### src/rtl/sgm_frame_sequencer.sv
// sgm_frame_sequencer: raster read sequencer for a stereo SGM core.
// Sends the frame to the core, then forwards the disparities that come back.
// Ports:
//   clk, rst_n               : single clock, synchronous active-low reset
//   start, abort             : frame start request (IDLE only), frame abort
//   mem_rd_en, mem_addr      : frame-buffer read strobe and raster address
//   mem_left/right_data      : read data, sampled on the edge that closes the read cycle
//   left/right_pixel,
//   pixel_valid              : pixel stream to the core, 1 cycle behind mem_rd_en
//   disp_valid, disparity    : disparity stream from the core
//   out_disparity, out_valid,
//   out_last                 : forwarded disparity, strobe, last-pixel marker
//   busy, done               : not-IDLE flag, one-cycle completion pulse
//   timeout_err, overflow_err: sticky error flags
module sgm_frame_sequencer #(
   parameter int unsigned FRAME_WIDTH   = 272,
   parameter int unsigned FRAME_HEIGHT  = 240,
   parameter int unsigned HBLANK        = 4,
   parameter int unsigned DRAIN_TIMEOUT = 4096,
   parameter int unsigned ADDR_W        = 17
) (
   input  logic              clk,
   input  logic              rst_n,
   input  logic              start,
   input  logic              abort,
   output logic              mem_rd_en,
   output logic [ADDR_W-1:0] mem_addr,
   input  logic [7:0]        mem_left_data,
   input  logic [7:0]        mem_right_data,
   output logic [7:0]        left_pixel,
   output logic [7:0]        right_pixel,
   output logic              pixel_valid,
   input  logic              disp_valid,
   input  logic [5:0]        disparity,
   output logic [5:0]        out_disparity,
   output logic              out_valid,
   output logic              out_last,
   output logic              busy,
   output logic              done,
   output logic              timeout_err,
   output logic              overflow_err
);

   localparam int unsigned TOTAL   = FRAME_WIDTH * FRAME_HEIGHT;
   localparam int unsigned BLANK_W = (HBLANK > 1) ? $clog2(HBLANK) : 1;
   localparam int unsigned DRAIN_W = $clog2(DRAIN_TIMEOUT + 1);

   localparam logic [ADDR_W-1:0]  COL_LAST    = ADDR_W'(FRAME_WIDTH - 1);
   localparam logic [ADDR_W-1:0]  ROW_LAST    = ADDR_W'(FRAME_HEIGHT - 1);
   localparam logic [ADDR_W-1:0]  TOTAL_C     = ADDR_W'(TOTAL);
   localparam logic [ADDR_W-1:0]  TOTAL_M1    = ADDR_W'(TOTAL - 1);
   localparam logic [BLANK_W-1:0] BLANK_LAST  = BLANK_W'((HBLANK > 0) ? HBLANK - 1 : 0);
   localparam logic [DRAIN_W-1:0] DRAIN_LIMIT = DRAIN_W'(DRAIN_TIMEOUT);

   typedef enum logic [2:0] {
      IDLE  = 3'd0,
      FEED  = 3'd1,
      BLANK = 3'd2,
      DRAIN = 3'd3,
      DONE  = 3'd4
   } state_e;

   state_e              state_q, state_d;
   logic [ADDR_W-1:0]   col_q, col_d;
   logic [ADDR_W-1:0]   row_q, row_d;
   logic [ADDR_W-1:0]   in_count_q, in_count_d;
   logic [ADDR_W-1:0]   out_count_q, out_count_d;
   logic [BLANK_W-1:0]  blank_cnt_q, blank_cnt_d;
   logic [DRAIN_W-1:0]  drain_cnt_q, drain_cnt_d;
   logic                mem_rd_en_q, mem_rd_en_d;
   logic [ADDR_W-1:0]   mem_addr_q, mem_addr_d;
   logic [7:0]          left_pixel_q, left_pixel_d;
   logic [7:0]          right_pixel_q, right_pixel_d;
   logic                pixel_valid_q, pixel_valid_d;
   logic [5:0]          out_disparity_q, out_disparity_d;
   logic                out_valid_q, out_valid_d;
   logic                out_last_q, out_last_d;
   logic                busy_q, busy_d;
   logic                done_q, done_d;
   logic                timeout_err_q, timeout_err_d;
   logic                overflow_err_q, overflow_err_d;

   // Next-state, counter and output computation
   always_comb begin
      state_d         = state_q;
      col_d           = col_q;
      row_d           = row_q;
      in_count_d      = in_count_q;
      out_count_d     = out_count_q;
      blank_cnt_d     = blank_cnt_q;
      drain_cnt_d     = '0;
      mem_rd_en_d     = 1'b0;
      pixel_valid_d   = mem_rd_en_q;
      left_pixel_d    = mem_rd_en_q ? mem_left_data  : 8'd0;
      right_pixel_d   = mem_rd_en_q ? mem_right_data : 8'd0;
      out_disparity_d = 6'd0;
      out_valid_d     = 1'b0;
      out_last_d      = 1'b0;
      timeout_err_d   = timeout_err_q;
      overflow_err_d  = overflow_err_q;

      case (state_q)
         IDLE: begin
            if (start && !abort) begin
               state_d        = FEED;
               col_d          = '0;
               row_d          = '0;
               in_count_d     = '0;
               out_count_d    = '0;
               mem_rd_en_d    = 1'b1;
               timeout_err_d  = 1'b0;
               overflow_err_d = 1'b0;
            end
         end
         FEED: begin
            // in_count is both the read tally and the next raster address
            in_count_d = ADDR_W'(in_count_q + 1'b1);
            if (col_q == COL_LAST) begin
               col_d = '0;
               row_d = ADDR_W'(row_q + 1'b1);
               if (row_q == ROW_LAST) begin
                  state_d = DRAIN;
               end else if (HBLANK == 0) begin
                  mem_rd_en_d = 1'b1;
               end else begin
                  state_d     = BLANK;
                  blank_cnt_d = '0;
               end
            end else begin
               col_d       = ADDR_W'(col_q + 1'b1);
               mem_rd_en_d = 1'b1;
            end
         end
         BLANK: begin
            blank_cnt_d = BLANK_W'(blank_cnt_q + 1'b1);
            if (blank_cnt_q == BLANK_LAST) begin
               state_d     = FEED;
               mem_rd_en_d = 1'b1;
            end
         end
         DRAIN: begin
            // silent-cycle counter restarts on every disparity
            if (out_count_q == TOTAL_C) begin
               state_d = DONE;
            end else if (!disp_valid) begin
               drain_cnt_d = DRAIN_W'(drain_cnt_q + 1'b1);
               if (drain_cnt_d == DRAIN_LIMIT) begin
                  state_d       = DONE;
                  timeout_err_d = 1'b1;
               end
            end
         end
         DONE: begin
            state_d = IDLE;
         end
         default: begin
            state_d = IDLE;
         end
      endcase

      // Disparity forwarding; surplus or unexpected disparities are dropped
      if (disp_valid) begin
         if (state_q == IDLE || out_count_q == TOTAL_C) begin
            overflow_err_d = 1'b1;
         end else if (state_q inside {FEED, BLANK, DRAIN}) begin
            out_valid_d     = 1'b1;
            out_disparity_d = disparity;
            out_last_d      = (out_count_q == TOTAL_M1);
            out_count_d     = ADDR_W'(out_count_q + 1'b1);
         end
      end

      // Abort overrides everything and freezes the error flags
      if (abort && state_q != IDLE) begin
         state_d        = IDLE;
         mem_rd_en_d    = 1'b0;
         out_valid_d    = 1'b0;
         out_last_d     = 1'b0;
         out_count_d    = out_count_q;
         timeout_err_d  = timeout_err_q;
         overflow_err_d = overflow_err_q;
      end

      mem_addr_d = in_count_d;
      busy_d     = (state_d != IDLE);
      done_d     = (state_d == DONE);
   end

   // State and output registers
   always_ff @(posedge clk) begin
      if (!rst_n) begin
         state_q         <= IDLE;
         col_q           <= '0;
         row_q           <= '0;
         in_count_q      <= '0;
         out_count_q     <= '0;
         blank_cnt_q     <= '0;
         drain_cnt_q     <= '0;
         mem_rd_en_q     <= 1'b0;
         mem_addr_q      <= '0;
         left_pixel_q    <= 8'd0;
         right_pixel_q   <= 8'd0;
         pixel_valid_q   <= 1'b0;
         out_disparity_q <= 6'd0;
         out_valid_q     <= 1'b0;
         out_last_q      <= 1'b0;
         busy_q          <= 1'b0;
         done_q          <= 1'b0;
         timeout_err_q   <= 1'b0;
         overflow_err_q  <= 1'b0;
      end else begin
         state_q         <= state_d;
         col_q           <= col_d;
         row_q           <= row_d;
         in_count_q      <= in_count_d;
         out_count_q     <= out_count_d;
         blank_cnt_q     <= blank_cnt_d;
         drain_cnt_q     <= drain_cnt_d;
         mem_rd_en_q     <= mem_rd_en_d;
         mem_addr_q      <= mem_addr_d;
         left_pixel_q    <= left_pixel_d;
         right_pixel_q   <= right_pixel_d;
         pixel_valid_q   <= pixel_valid_d;
         out_disparity_q <= out_disparity_d;
         out_valid_q     <= out_valid_d;
         out_last_q      <= out_last_d;
         busy_q          <= busy_d;
         done_q          <= done_d;
         timeout_err_q   <= timeout_err_d;
         overflow_err_q  <= overflow_err_d;
      end
   end

   assign mem_rd_en     = mem_rd_en_q;
   assign mem_addr      = mem_addr_q;
   assign left_pixel    = left_pixel_q;
   assign right_pixel   = right_pixel_q;
   assign pixel_valid   = pixel_valid_q;
   assign out_disparity = out_disparity_q;
   assign out_valid     = out_valid_q;
   assign out_last      = out_last_q;
   assign busy          = busy_q;
   assign done          = done_q;
   assign timeout_err   = timeout_err_q;
   assign overflow_err  = overflow_err_q;

endmodule

### config.mk
export PLATFORM = asap7
export DESIGN_NAME = sgm_frame_sequencer
export DESIGN_NICKNAME = d
export VERILOG_FILES = /design/src/rtl/sgm_frame_sequencer.sv
export SDC_FILE = /design/constraint.sdc
export NUM_CORES = 1
export LEC_CHECK = 0
export ABC_CLOCK_PERIOD_IN_PS = 1070
export BUFFER_PORTS_ARGS = -buffer_cell BUFx4_ASAP7_75t_R
export CORE_MARGIN = 1
export CORE_UTILIZATION = 55
export CORNER = WC
export DETAILED_ROUTE_END_ITERATION = 12
export GPL_TIMING_DRIVEN = 1
export HOLD_SLACK_MARGIN = 8.0
export MAX_ROUTING_LAYER = M5
export PLACE_DENSITY_LB_ADDON = 0.12
export REMOVE_ABC_BUFFERS = 1
export SETUP_SLACK_MARGIN = 20.0
export SYNTH_ARGS = -nofsm -noshare
export SYNTH_HDL_FRONTEND = slang
export SYNTH_SLANG_ARGS = --single-unit
### constraint.sdc
# times in ps, capacitances in fF
create_clock -name clk -period 1070 [get_ports clk]
set_input_delay 0 -clock clk [delete_from_list [all_inputs] [get_ports clk]]
set_output_delay 0 -clock clk [all_outputs]
set_load 5 [all_outputs]
==> flow_summary.ini <==
[power_and_ir_drop]
power_switching_share_pct = 19.6
combPwrFrac_pct = 7.5
power.leakage_uw = 1.43
internal_power_uw = 201
ir_drop_v = 0.00121
clockPowerShare_pct = 51.5
switchingPower_uw = 49.2
powerDensity_mw_per_mm2 = 2590
p_seq_share_pct = 41.0

[logic_synthesis]
synth_seq_cells = 115
synth_commonest_cells = DFFHQNx1, INVx1, AND3x1, OR3x1, AND2x2
yosysUniqueCellTypes = 28
synth_top_area_share_pct = 44.1
yosys_warnings = 1
yosysSeqAreaShare_pct = 44.1
synthTopCellsByArea = DFFHQNx1, AND3x1, INVx1
post-synth-top-count-cell = DFFHQNx1
synthFlopType = DFFHQNx1
synthArstFlopShare_pct = 0
avgSynthCellArea_um2 = 0.128
syn_inst = 593
yosys.area.top_type = DFFHQNx1
synth_area_um2 = 76.1

[sta]
fin_hold_ws_ps = 14.4
fin_crit_sh_pct = 52.7
slew_viol_final = 0
setup_viol = 0
hold_violations = 0
fmax_mhz = 1770
tns_ps = 0
skew_ps = 7.36
slew_headroom_pct = 35.0
tightestPinTransition_ps = 208
rsz0062_at_grt = false
fin_crit_ps = 564

[job]
max_cap_violations = 0

[clocking]
path_clk_slew_ps = 20
root_buffer = BUFx4
cts_tree = done
numCtsBuffers = 17
clock_path_buffers = 2
cts.sinks = 115
cts-htree-levels = 4
cts_setup_buffers = 0
clock_latency_ps = 120

[setup_path]
cp.required_ps = 1164
cp-start-kind = register
worst-path-max-fanout = 38
reg2reg_to = col_q[15]$_SDFFE_PN0P_
arrival_ps = 658
path_class = reg -> reg
r2r-start = state_q[2]$_SDFF_PN0_
rrSetupSlack_ps = 506
reg2regPathDepth = 6
critPathCaptureType = register

[hold_path]
worstHoldEndpoint = overflow_err$_SDFFE_PN0N_
hold-path-cell-count = 5
hold_start = disp_valid
min_path_type = in -> reg

[floorplanning]
core_area_um2 = 136
initial_utilization_pct = 55.9
die_area_um2 = 189
io_pins = 74
dieHeight_um = 13.8
placementRows = 43
die_w_um = 13.8

[place]
place.gp.congestion = 0.605
dpl.hpwl_um = 928
io_buffers = 73

[routing]
first_pass_iters = 4
via_count = 5642
routedWlPerCell_um = 1.77
drt-vias-per-instance = 6.60
drc = 0
drtIter0Drc = 103
ant_nets = 0
drt-total-wl_mm = 1.51

[layout]
layout-drive-gt1-share_pct = 40.2
num-nets-final = 783
antenna_cells = 0
syn2layout_area_growth_pct = 27.9

[global_routing]
grt_pass1_vias = 5357
grt_start_max_net_pins = 41
grt_pass1_wl_mm = 2.47
grt_util_all_layers_pct = 12.9
grt_overflow_total = 0

[run_status]
status = completed
[sequential cells by signal, summed over array words and instances, names as in the netlist, 2 cells and up]
signal,flops
row_q,17
drain_cnt_q,13
col_q,17
blank_cnt_q,2
right_pixel,8
state_q,3
left_pixel,8
out_disparity,6
out_count_q,17
mem_addr,17
[area by class of cell]
class	count	area [um^2]
Fill cell	625	38.7
Sequential cell	115	33.5
Timing Repair Buffer	174	14.8
Inverter	80	3.50
Clock inverter	2	0.146
Multi-Input combinational cell	368	36.9
Clock buffer	30	5.95
Tap cell	86	2.51
[how the worst max path moves through the flow]
stage                             startpoint                         to  cells past startpoint
floorplan           mem_addr[5]$_SDFFE_PN0P_  mem_addr[16]$_SDFFE_PN0P_                      6
global placement       state_q[2]$_SDFF_PN0_  mem_addr[15]$_SDFFE_PN0P_                      5
detailed placement     state_q[2]$_SDFF_PN0_  mem_addr[15]$_SDFFE_PN0P_                      5
CTS                    state_q[2]$_SDFF_PN0_  mem_addr[15]$_SDFFE_PN0P_                      5
global route           state_q[2]$_SDFF_PN0_  mem_addr[15]$_SDFFE_PN0P_                      5
finish                 state_q[2]$_SDFF_PN0_     col_q[15]$_SDFFE_PN0P_                      6
[through the flow]
stage	instance area (um^2)	setup slack, ps	util [%]	cells	total power [uW]
after floorplan	73.9	554	-	563	115
after global placement	83.9	515	61.7	723	120
after detailed placement	83.9	505	61.7	723	121
after CTS	97.3	504	71.5	855	253
after global routing	97.3	485	71.5	855	258
final	97.3	506	71.5	855	252
[cell usage in the layout (no fill, tap or decap), types with 3 or more instances in the layout]
cell type and n:
DFFHQNx1 115, BUFx2 102, INVx1 80, AND3x1 76, BUFx4 74, OR3x1 40, AND2x2 38, NAND2x1 36
OR4x1 27, BUFx10 25, AND4x1 18, XOR2x2 17, OA21x2 15, OR2x2 13, NOR2x1 13, OR5x1 13
OAI21x1 12, AOI21x1 10, OA211x2 9, AO21x1 9, XNOR2x2 7, NOR3x1 3, AND5x1 3
[cells by family after synthesis]
family	synth area share, %
and+or+nand+nor	35.1
DFF	44.1
buffers and inverters	7.47
AOI/OAI and AO/OA	8.11
xor gates and xnor gates	5.29
[worst max-delay path, cell delays in order, from the launching register on]
cell	delay, ps
DFFHQNx1	117
NAND3x1	55
OR3x1	76
AND2x2	82
BUFx2	120
OAI21x1	48
AOI21x1	26
[what timing repair did]
item / CTS / global route
hold buffers: 100 / 0
hold endpoints to repair: 60 / 0
endpoints found under the setup margin: 0 / 0
gates resized for setup: 0 / 0
[power groups by stage]
stage                     clock network [uW]  logic (uW)  registers (uW)
after global placement                     0        14.1             106
after CTS                                131        18.6             103
after global routing                     135        19.7             103
final                                    130        18.9             103
after detailed placement                   0        14.2             106
after floorplan                            0        8.37             106
[layer usage]
layer	wire length, um	vias up	global-route usage (%)
M7	0	-	-
M6	0	0	-
M5	31	0	2.90
M4	104	36	2.46
M3	749	264	20.2
M2	625	3007	22.7
M1	-	2335	-
Note: power is estimated with default switching activity, not from simulation.
